### src/rtl/counter_event_fifo.sv
// Change-capture FIFO: samples cycle_count every enabled clock and queues only
// value changes, each tagged with a free-running 16-bit timestamp.
module counter_event_fifo #(
   parameter int WIDTH = 32,
   parameter int DEPTH = 8
) (
   input  logic                     clk,
   input  logic                     rst_n,
   input  logic [WIDTH-1:0]         cycle_count,
   input  logic                     sample_en,
   output logic                     out_valid,
   input  logic                     out_ready,
   output logic [WIDTH-1:0]         out_data,
   output logic [15:0]              out_stamp,
   output logic [$clog2(DEPTH):0]   level,
   output logic                     full,
   output logic [15:0]              overflow_cnt
);

   localparam int AW = $clog2(DEPTH);
   localparam int PW = AW + 1;

   logic [PW-1:0]    wr_ptr;
   logic [PW-1:0]    rd_ptr;
   logic [WIDTH-1:0] data_mem [DEPTH];
   logic [15:0]      stamp_mem [DEPTH];
   logic [15:0]      stamp_q;
   logic [WIDTH-1:0] prev_q;
   logic             prev_vld;

   logic capture;
   logic push;
   logic pop;
   logic drop;

   // Handshake: an entry transfers on any edge where out_valid && out_ready.
   // out_valid never depends on out_ready, and once high it holds with
   // out_data/out_stamp stable until that transfer or reset.
   assign level     = wr_ptr - rd_ptr;
   assign full      = (level == PW'(DEPTH));
   assign out_valid = (wr_ptr != rd_ptr);
   assign out_data  = out_valid ? data_mem[rd_ptr[AW-1:0]]  : '0;
   assign out_stamp = out_valid ? stamp_mem[rd_ptr[AW-1:0]] : '0;

   assign capture = sample_en && (!prev_vld || (cycle_count != prev_q));
   assign pop     = out_valid && out_ready;
   // A pop on the same edge frees the slot a full FIFO needs; empty never bypasses.
   assign push    = capture && (!full || pop);
   assign drop    = capture && !push;

   always_ff @(posedge clk or negedge rst_n) begin
      if (!rst_n) begin
         wr_ptr       <= '0;
         rd_ptr       <= '0;
         stamp_q      <= '0;
         prev_q       <= '0;
         prev_vld     <= 1'b0;
         overflow_cnt <= '0;
      end else begin
         stamp_q <= stamp_q + 16'd1;
         if (sample_en) begin
            prev_q   <= cycle_count;
            prev_vld <= 1'b1;
         end
         if (push) wr_ptr <= wr_ptr + PW'(1);
         if (pop)  rd_ptr <= rd_ptr + PW'(1);
         if (drop && (overflow_cnt != 16'hFFFF)) overflow_cnt <= overflow_cnt + 16'd1;
      end
   end

   // Storage needs no reset: the outputs are gated by out_valid.
   always_ff @(posedge clk) begin
      if (push) begin
         data_mem[wr_ptr[AW-1:0]]  <= cycle_count;
         stamp_mem[wr_ptr[AW-1:0]] <= stamp_q;
      end
   end

endmodule
### config.mk
export PLATFORM = asap7
export DESIGN_NAME = counter_event_fifo
export DESIGN_NICKNAME = d
export VERILOG_FILES = /design/src/rtl/counter_event_fifo.sv
export SDC_FILE = /design/constraint.sdc
export NUM_CORES = 1
export LEC_CHECK = 0
export ABC_CLOCK_PERIOD_IN_PS = 445
export BUFFER_PORTS_ARGS = -buffer_cell BUFx2_ASAP7_75t_R
export CAP_MARGIN = 20
export CORE_ASPECT_RATIO = 1.2
export CORE_MARGIN = 1
export CORE_UTILIZATION = 60
export CORNER = TC
export DETAILED_ROUTE_END_ITERATION = 10
export HOLD_SLACK_MARGIN = 8.0
export PLACE_DENSITY = 0.8
export SLEW_MARGIN = 10
export SYNTH_ARGS = -nofsm -noshare
export SYNTH_HDL_FRONTEND = slang
export SYNTH_SLANG_ARGS = --single-unit
export TNS_END_PERCENT = 20
### constraint.sdc
# times in ps, capacitances in fF
create_clock -name clk -period 445 [get_ports clk]
set_clock_uncertainty 15 [all_clocks]
set_input_delay 66.75 -clock clk [delete_from_list [all_inputs] [get_ports clk]]
set_output_delay 66.75 -clock clk [all_outputs]
set_load 1 [all_outputs]
==> results of run 1 <==
-- flip-flops by register name, summed over array words and instances, names as in the netlist --
| name | cells |
|---|---|
| stamp_mem | 128 |
| overflow_cnt | 16 |
| rd_ptr | 4 |
| wr_ptr | 4 |
| data_mem | 256 |
| stamp_q | 16 |
| prev_vld | 1 |
| prev_q | 32 |
-- worst max-delay path, cell delays in order (launching register included) --
cell	delay (ps)
DFFASRHQNx1	67
BUFx3	26
INVx2	13
BUFx10	30
OA211x2	69
OR3x1	32
AND3x4	30
BUFx6f	17
-- per-stage QoR --
| stage | TNS (ps) | area, µm² | hold slack, ps |
|---|---|---|---|
| final | -2037 | 376 | 9.66 |
| after global routing | -4710 | 376 | 6.78 |
| after CTS | -1413 | 359 | 8.61 |
| after detailed placement | 0 | 342 | 37.5 |
| after global placement | 0 | 342 | 37.0 |
| after floorplan | 0 | 340 | 30.6 |
-- per-layer routing --
metal	up-vias	track usage, %	part of all wire (%)
M1	9094	-	-
M2	14000	31.4	31
M3	2323	30.1	52
M4	193	1.94	15
M5	4	2.13	2.5
M6	4	0	0
M7	-	0	0.11
-- final cells by class --
cell class                 instances  area share, %
sequential                       457           37.2
tie                               73          0.850
multi-input combinational       1563           42.9
timing repair buffer             341           10.8
clock buffer                      40           2.68
tap                              190           1.47
clock inverter                     3          0.136
inverter                         338           3.95
-- placed cells by master (no fill, tap or decap), types with 8 or more instances in the layout --
master,synthesis,layout
OR4x1,22,20
BUFx3,19,114
AO31x2,8,8
NOR2x1,35,36
BUFx12f,2,36
OAI21x1,10,10
DFFASRHQNx1,73,73
BUFx4f,11,14
OA21x2,333,333
AO21x1,66,66
DFFHQNx1,384,384
TIEHIx1,1,73
OR3x1,337,336
BUFx2,207,129
AOI21x1,136,136
OR5x1,12,12
NAND2x2,1,18
BUFx6f,28,34
AND3x1,99,95
AND2x2,11,11
BUFx10,0,11
INVx1,337,335
NAND2x1,198,181
OA211x2,193,193
XOR2x2,17,17
BUFx16f,0,31
XNOR2x2,35,35
-- kinds of logic after synthesis --
group	share of synthesized area [%]
flops	41.4
buf+inv	11.1
fa+ha+maj	0.0606
other cells	0.0130
simple gates	19.7
xor+xnor	2.48
compound gates	25.2
-- power by group through the flow --
stage	clock, µW	sequential, µW	combinational (µW)
floorplan	0	2520	2790
global placement	0	2550	3220
detailed placement	0	2560	3260
CTS	896	2520	3370
global route	931	2550	3980
finish	904	2520	3840
-- what timing repair did --
action / in CTS / in global routing
setup buffers: 11 / 30
pin swaps: 15 / 126
cloned: 3 / 41
hold buffers: 46 / 7
setup endpoints to repair: 51 / 340
resized for setup: 54 / 183
hold endpoints to repair: 99 / 7
-- path summary, 6_finish.rpt --
kind,cells past startpoint,slack (ps),end,from
hold / removal,5,10,wr_ptr[0]$_DFFE_PN0P_,rst_n
max in group asynchronous,5,315,prev_q[28]$_DFFE_PN0P_,rst_n
min in group clk,3,13,prev_q[0]$_DFFE_PN0P_,cycle_count[0]
setup / recovery,7,-51,out_data[29],rd_ptr[1]$_DFFE_PN0P_
setup reg to reg,11,-13,data_mem[7][20]$_DFFE_PP_,rd_ptr[0]$_DFFE_PN0P_
hold reg to reg,1,37,data_mem[2][24]$_DFFE_PP_,data_mem[2][24]$_DFFE_PP_
==> metrics, run 1 <==
status=finished, violations left; failing checks=negative setup slack; post-synth top area share=33.2%; dpl cells=2826; M4 wire len=1.22 mm; n_diodes=0; netlist area before placement=337 µm²; arrival time at the worst endpoint=414 ps; Overall Power=7270 µW; maxcap violations=0; Clock Pin Slew Worst Setup and Hold Paths=21 ps; unrepaired setup endpoints after global routing=true; DRC=0; GP Congestion=0.572; Post-synth ARST share=16.0%; DIE HEIGHT=28.0 µm; vias per cell=8.51; # IOs=106; top achievable clock speed=2020 MHz; Sw Ratio=33.7%; Detailed Routing Iterations Pass 1=4; worst-case clock buffer depth=3; Initial DRC Count=687; Reg power frac=34.7%; Final #Nets=2835; P_sw=2450 µW; P&R area growth vs syn=11.5%; fraction of layout cells with a size suffix above 1=36.6%; Cells after Synth=2624; first-pass GRT wire length=11.8 mm; aggregate global-route resource usage=13.6%; Routed WL per cell=2.79 µm; Req. time, crit path=363 ps; CP max FO=52; pin count of the biggest net entering global routing=162; Rows=95; final setup margin=-51.0 ps; clk sink count=457; Initial Util=60.8%; IO Port Bufs=105; drt total wl=8.38 mm; slew margin rel.=16.9%; die width=23.6 µm; post-layout util=67.8%; M3 wire len=4.37 mm; crit path launch type=flip-flop; total congestion overflow=0; worst vdd ir=10.6 mV; top_reg_cell synth=DFFHQNx1; total CTS buffers=24; CTS tree=built; multi-input logic area=161 µm²; most common cell in the netlist=DFFHQNx1; register area share after synthesis=41.4%; HPWL Detailed=4.70 mm; vias=25600; YS warnings=1; Pwr per Cell Area=19300 nW/µm²; die area=661 µm²; Worst Hold Class=in -> async; Clock Latency Late Sink=100 ps; Reg area=140 µm²; Setup-failing EPs final=224; Root Buffer=BUFx8; Post-synth top cells=DFFHQNx1 (384), INVx1 (337), OR3x1 (337); fill cell count=2558; Comb power frac=52.8%; flops & latches, synth=457; CP endpoint kind=output pin; Setup CP Type=reg -> out; Antenna Nets Post-Route=0; cell-internal power=4810 µW; vias in the first global route=22000; core box area=554 µm²; count of final max-slew check failures=0; period utilization=111%; Least-Margin Pin Slew=266 ps; worst slack, placed=19.6 ps; H-tree Lvls=1; Synth area leader=DFFHQNx1; syn_area_per_cell=0.128 µm²; WL M2=2.57 mm; synth unique cells=40; Clock Power Share=12.4%; P_leak=0.330 µW; minimum clock period=496 ps; Final Hold Vio Count=0; ranking of synthesized cells by area=DFFHQNx1 (33%), OA21x2 (10%), OR3x1 (8.8%); Layout Cells excl Fill=3005
Note: power is estimated with default switching activity, not from simulation.
==> run 2, diff against run 1 <==
--- a/config.mk
+++ b/config.mk
@@ -10,11 +10,12 @@
 export CAP_MARGIN = 20
 export CORE_ASPECT_RATIO = 1.2
 export CORE_MARGIN = 1
-export CORE_UTILIZATION = 60
+export CORE_UTILIZATION = 62
 export CORNER = TC
+export CTS_CLUSTER_DIAMETER = 50
 export DETAILED_ROUTE_END_ITERATION = 10
 export HOLD_SLACK_MARGIN = 8.0
-export PLACE_DENSITY = 0.8
+export PLACE_DENSITY = 0.82
 export SLEW_MARGIN = 10
 export SYNTH_ARGS = -nofsm -noshare
 export SYNTH_HDL_FRONTEND = slang
==> run 2 against run 1 <==
- final area decreased by 3.2%
- die area decreased by 3.0%
- first-iteration DRC count decreased by 5.2%
- cell count decreased by 2.1%
- critical path type unchanged
- sequential cell count unchanged
- wire length decreased by 3.4%
- core utilization decreased by 0.32 points
- maximum frequency decreased by 6.4%
- the run still ends with negative setup slack unresolved
- sequential share of layout area increased by 1.2 points
- worst setup slack got worse by 34 ps
- count of clock-buffer cells in the layout decreased by 5
==> metrics, run 2 (synthesis gave the netlist of run 1 again) <==
status=finished, violations left; failing checks=negative setup slack; worst-case clock buffer depth=3; die area=641 µm²; GP Congestion=0.584; total congestion overflow=0; pin count of the biggest net entering global routing=127; crit path launch type=flip-flop; Hold Path Depth=3; die width=23.3 µm; Pwr per Cell Area=19200 nW/µm²; Final #Nets=2774; maxcap violations=0; Setup-failing EPs final=50; Sw Ratio=34.3%; unrepaired setup endpoints after global routing=true; CTS tree=built; Final Hold Vio Count=0; clk sink count=457; worst reg2reg path depth=11; Antenna Nets Post-Route=0; Setup CP Type=reg -> out; drt total wl=8.10 mm; Req. time, crit path=363 ps; final setup margin=-84.8 ps; hold wc startpoint=cycle_count[11]; Initial DRC Count=651; # IOs=106; H-tree Lvls=1; fill cell count=2664; Layout Cells excl Fill=2943; Clock Pin Slew Worst Setup and Hold Paths=19 ps; CP endpoint kind=output pin; HPWL Detailed=4.66 mm; vias=25000; first-pass GRT wire length=12.2 mm; Worst Hold Class=in -> reg; Routed WL per cell=2.75 µm; CP max FO=80; worst r2r src=rd_ptr[0]$_DFFE_PN0P_; top achievable clock speed=1890 MHz; n_diodes=0; cell-internal power=4580 µW; worst vdd ir=8.17 mV; minimum clock period=530 ps; IO Port Bufs=105; DRC=0; vias in the first global route=22500; DIE HEIGHT=27.5 µm; Reg power frac=36.2%; period utilization=119%; P_sw=2390 µW; WHS=9.85 ps; R2R setup slack=0.6 ps; R2R Path End=data_mem[1][26]$_DFFE_PP_; Rows=94; slew margin rel.=30.5%; Initial Util=62.6%; most frequent cells in the layout=DFFHQNx1 (384), OR3x1 (336), INVx1 (334); Clock Power Share=12.9%; Clock Latency Late Sink=100 ps; total CTS buffers=24; Detailed Routing Iterations Pass 1=5; Hold EP=prev_q[11]$_DFFE_PN0P_; P&R area growth vs syn=7.88%; fraction of layout cells with a size suffix above 1=35.2%; commonest non-fill, non-tap cell in the layout=DFFHQNx1; arrival time at the worst endpoint=448 ps; Root Buffer=BUFx8; P_leak=0.305 µW; vias per cell=8.50; dpl cells=2820; core box area=539 µm²; max reg flops=256; Comb power frac=50.9%; count of final max-slew check failures=0; aggregate global-route resource usage=14.9%; Least-Margin Pin Slew=222 ps
[run 2: cell types whose count changed in the layout (fill, tap and decap cells not counted), moves of 2 or more]
| cell | change |
|---|---|
| BUFx3 | -39 |
| BUFx12f | -26 |
| BUFx2 | +20 |
| BUFx4f | -9 |
| BUFx6f | -8 |
| BUFx16f | -5 |
| INVx3 | +4 |
| BUFx4 | +3 |
| NAND2x1 | -3 |
| NAND2x2 | +3 |
| AND3x1 | +2 |
| INVx6 | +2 |
[run 2: critical path: stages, from the launching register on]
cell and delay (ps):
DFFASRHQNx1 71, BUFx6f 33, BUFx16f 29, NAND2x1 43, OA211x2 34, OR3x1 18, AND3x1 28, BUFx2 21
[run 2: layer usage]
layer	global-route usage [%]	part of all wire (%)	wire (µm)
M5	2.68	2.5	203
M4	2.76	15	1240
M7	0	0.074	6
M6	0	0.012	1
M2	34.1	31	2480
M3	32.4	51	4160
[run 2: layout make-up]
| cell class | instances | area, µm² | share of cell area, % |
|---|---|---|---|
| clock inverter | 9 | 0.846 | 0.233 |
| sequential | 457 | 140 | 38.4 |
| timing repair buffer | 282 | 28.6 | 7.86 |
| inverter | 338 | 15.0 | 4.12 |
| tap | 188 | 5.48 | 1.51 |
| tie | 73 | 3.19 | 0.879 |
| clock buffer | 35 | 9.56 | 2.63 |
| multi-input combinational | 1561 | 161 | 44.3 |
[run 2: power groups by stage]
stage / clock [µW] / sequential, µW / combinational [µW]
floorplan: 0 / 2520 / 2790
detailed placement: 0 / 2560 / 3260
global route: 928 / 2550 / 3690
CTS: 895 / 2510 / 3510
global placement: 0 / 2550 / 3220
finish: 901 / 2520 / 3550
[run 2: how the worst max path moves through the flow]
stage | end | cells past startpoint | startpoint | slack, ps
2_1_floorplan | data_mem[6][1]$_DFFE_PP_ | 10 | rd_ptr[1]$_DFFE_PN0P_ | 45
3_3_place_gp | stamp_mem[6][4]$_DFFE_PP_ | 7 | rd_ptr[1]$_DFFE_PN0P_ | 17
3_5_place_dp | stamp_mem[6][1]$_DFFE_PP_ | 7 | rd_ptr[1]$_DFFE_PN0P_ | 12
4_1_cts | out_data[19] | 7 | rd_ptr[0]$_DFFE_PN0P_ | -11
5_1_grt | out_data[19] | 7 | rd_ptr[0]$_DFFE_PN0P_ | -71
6_report | out_data[17] | 7 | rd_ptr[0]$_DFFE_PN0P_ | -85
[run 2: metrics by stage]
step / instance area [µm²] / utilization, % / total power (µW) / TNS, ps / setup WS [ps]
2_1_floorplan: 340 / - / 5310 / 0 / 44.6
5_1_grt: 363 / 67.5 / 7170 / -1648 / -70.9
4_1_cts: 362 / 67.2 / 6910 / -310 / -10.9
3_3_place_gp: 341 / 63.4 / 5770 / 0 / 16.6
3_5_place_dp: 341 / 63.4 / 5820 / 0 / 12.4
6_report: 363 / 67.5 / 6980 / -1336 / -84.8
[run 2: timing repair]
| item | CTS | global route |
|---|---|---|
| hold buffers | 45 | 1 |
| resized for setup | 71 | 33 |
| endpoints found under the setup margin | 50 | 92 |
| pin swaps | 4 | 6 |
| setup buffers | 21 | 0 |
| hold endpoints to repair | 90 | 1 |
| cloned | 12 | 0 |
==> run 3, diff against run 2 <==
--- a/config.mk
+++ b/config.mk
@@ -7,7 +7,6 @@
 export LEC_CHECK = 0
 export ABC_CLOCK_PERIOD_IN_PS = 445
 export BUFFER_PORTS_ARGS = -buffer_cell BUFx2_ASAP7_75t_R
-export CAP_MARGIN = 20
 export CORE_ASPECT_RATIO = 1.2
 export CORE_MARGIN = 1
 export CORE_UTILIZATION = 62
@@ -15,7 +14,7 @@
 export CTS_CLUSTER_DIAMETER = 50
 export DETAILED_ROUTE_END_ITERATION = 10
 export HOLD_SLACK_MARGIN = 8.0
-export PLACE_DENSITY = 0.82
+export PLACE_DENSITY_LB_ADDON = 0.05
 export SLEW_MARGIN = 10
 export SYNTH_ARGS = -nofsm -noshare
 export SYNTH_HDL_FRONTEND = slang
==> run 3 against run 2 <==
- worst setup slack improved by 71 ps
- the flow still finishes with violations (negative setup slack)
- non-clock buffer count rose by 26
- final area rose by 1.3%
- via count fell by 0.37%
- register-to-register slack improved by 7 ps
- critical path type unchanged
- count of clock-buffer cells in the layout rose by 2
- maximum frequency rose by 15%
- largest cell class unchanged
- cell count rose by 0.85%
- die area did not move
==> metrics, run 3 (synthesis gave the netlist of run 1 again) <==
Rows=94; vias per cell=8.40; Least-Margin Pin Slew=189 ps; DRC=0; Setup CP Type=reg -> out; post-layout util=68.4%; Fin Setup TNS=-318 ps; crit path launch type=flip-flop; vias in the first global route=21900; period utilization=103%; count of final max-slew check failures=0; worst vdd ir=9.14 mV; Overall Power=7080 µW; worst slack, placed=25.2 ps; aggregate global-route resource usage=15.0%; clk sink count=457; total congestion overflow=0; worst reg2reg path depth=11; drt total wl=8.38 mm; slew margin rel.=40.8%; Reg area=140 µm²; hold wc startpoint=cycle_count[27]; Initial DRC Count=582; R2R setup slack=8 ps; top achievable clock speed=2180 MHz; arrival time at the worst endpoint=377 ps; Sw Ratio=34.0%; vias=24900; IO Port Bufs=105; Hold Path Depth=3; commonest non-fill, non-tap cell in the layout=DFFHQNx1; R2R Path End=data_mem[6][29]$_DFFE_PP_; Final #Nets=2801; status=finished, violations left; most frequent CP cell=BUFx12f; first-pass GRT wire length=12.3 mm; Detailed Routing Iterations Pass 1=6; cell chain of the critical path=BUFx6f > XOR2x2 > OR4x2 > BUFx12f > BUFx12f > AND3x1 > BUFx3; failing checks=negative setup slack; most frequent cells in the layout=DFFHQNx1 (384), INVx1 (336), OR3x1 (336); CP Launch Point=rd_ptr[0]$_DFFE_PN0P_; P_leak=0.314 µW; Hold EP=prev_q[27]$_DFFE_PN0P_; pin count of the biggest net entering global routing=157; Routed WL per cell=2.82 µm; final setup margin=-13.9 ps; # IOs=106; HPWL Detailed=4.85 mm; GP Congestion=0.559; Clock Latency Late Sink=98 ps; DIE HEIGHT=27.5 µm; Final Hold Vio Count=0; CP endpoint kind=output pin; Antenna Nets Post-Route=0; multi-input logic area=160 µm²; Comb power frac=51.8%; die area=641 µm²; CP max-delay cell=DFFASRHQNx1; CP max FO=19; total CTS buffers=25; Worst Hold Class=in -> reg; Setup-failing EPs final=48; unrepaired setup endpoints after global routing=true; Clock Power Share=12.6%; H-tree Lvls=1; Root Buffer=BUFx8; core box area=539 µm²; Initial Util=62.6%; worst-case clock buffer depth=3; Req. time, crit path=363 ps; Pwr per Cell Area=19200 nW/µm²; n_diodes=0; maxcap violations=0; slowest cell delay on critical path=61 ps; P&R area growth vs syn=9.33%; CTS tree=built; worst r2r src=rd_ptr[1]$_DFFE_PN0P_; minimum clock period=459 ps; max reg flops=256; Clock Pin Slew Worst Setup and Hold Paths=19 ps; P_sw=2400 µW; fraction of layout cells with a size suffix above 1=35.4%; Reg power frac=35.5%; fill cell count=2775; die width=23.3 µm; cell-internal power=4670 µW
-- run 3: cell count changes in the layout (fill, tap and decap cells not counted), moves of 5 or more --
cell / delta
BUFx12f: +11
BUFx2: -10
NAND2x1: +10
BUFx3: +14
BUFx6f: +6
NAND2x2: -10
BUFx4f: +5
-- run 3: area by class of cell --
| type | instances | share of cell area, % |
|---|---|---|
| multi-input cells | 1561 | 43.5 |
| flip-flops and latches | 457 | 37.9 |
| repair buffers | 308 | 9.31 |
| inverters | 338 | 4.04 |
| clock buffers | 37 | 2.63 |
| well taps | 188 | 1.49 |
| tie cells | 73 | 0.867 |
| clock inverters | 6 | 0.206 |
-- run 3: metal layers --
| layer | global-route usage (%) | vias to the layer above | wire length, µm |
|---|---|---|---|
| M7 | 0 | - | 0 |
| M6 | 0 | 0 | 0 |
| M5 | 2.33 | 0 | 196 |
| M4 | 2.11 | 162 | 1030 |
| M3 | 32.7 | 1892 | 4330 |
| M2 | 35.7 | 13800 | 2820 |
| M1 | - | 9023 | - |
-- run 3: repair_timing --
| item | 4_1_cts | 5_1_grt |
|---|---|---|
| setup buffers | 17 | 3 |
| hold endpoints to repair | 79 | 2 |
| cloned | 12 | 13 |
| setup endpoints to repair | 51 | 92 |
| gates resized for setup | 99 | 54 |
| hold buffers | 43 | 2 |
| pin swaps | 6 | 13 |
-- run 3: metrics by stage --
stage | cell area (µm²) | hold WS, ps | instances
final | 368 | 11.4 | 2968
after global routing | 368 | 8.34 | 2968
after CTS | 364 | 8.56 | 2949
after detailed placement | 343 | 37.6 | 2834
after global placement | 343 | 36.8 | 2834
after floorplan | 340 | 30.6 | 2696
-- run 3: critical path, delay by kind of cell (launching register included) --
kind	cells	cell delay (ps)
flops	1	61
xor+xnor	1	31
buf+inv	4	95
simple gates	2	79
-- run 3: power by group through the flow --
stage	sequential, µW	combinational (µW)	clock (µW)
2_1_floorplan	2520	2790	0
5_1_grt	2540	3810	926
4_1_cts	2510	3530	895
6_report	2510	3670	895
3_5_place_dp	2560	3270	0
3_3_place_gp	2550	3240	0
-- run 3: worst max path at each step --
stage	slack [ps]	cells after the start	end
floorplan	45	10	data_mem[6][1]$_DFFE_PP_
global placement	26	9	data_mem[4][19]$_DFFE_PP_
detailed placement	25	9	stamp_mem[4][4]$_DFFE_PP_
CTS	-12	7	out_data[20]
global route	-23	6	out_data[20]
finish	-14	7	out_data[20]
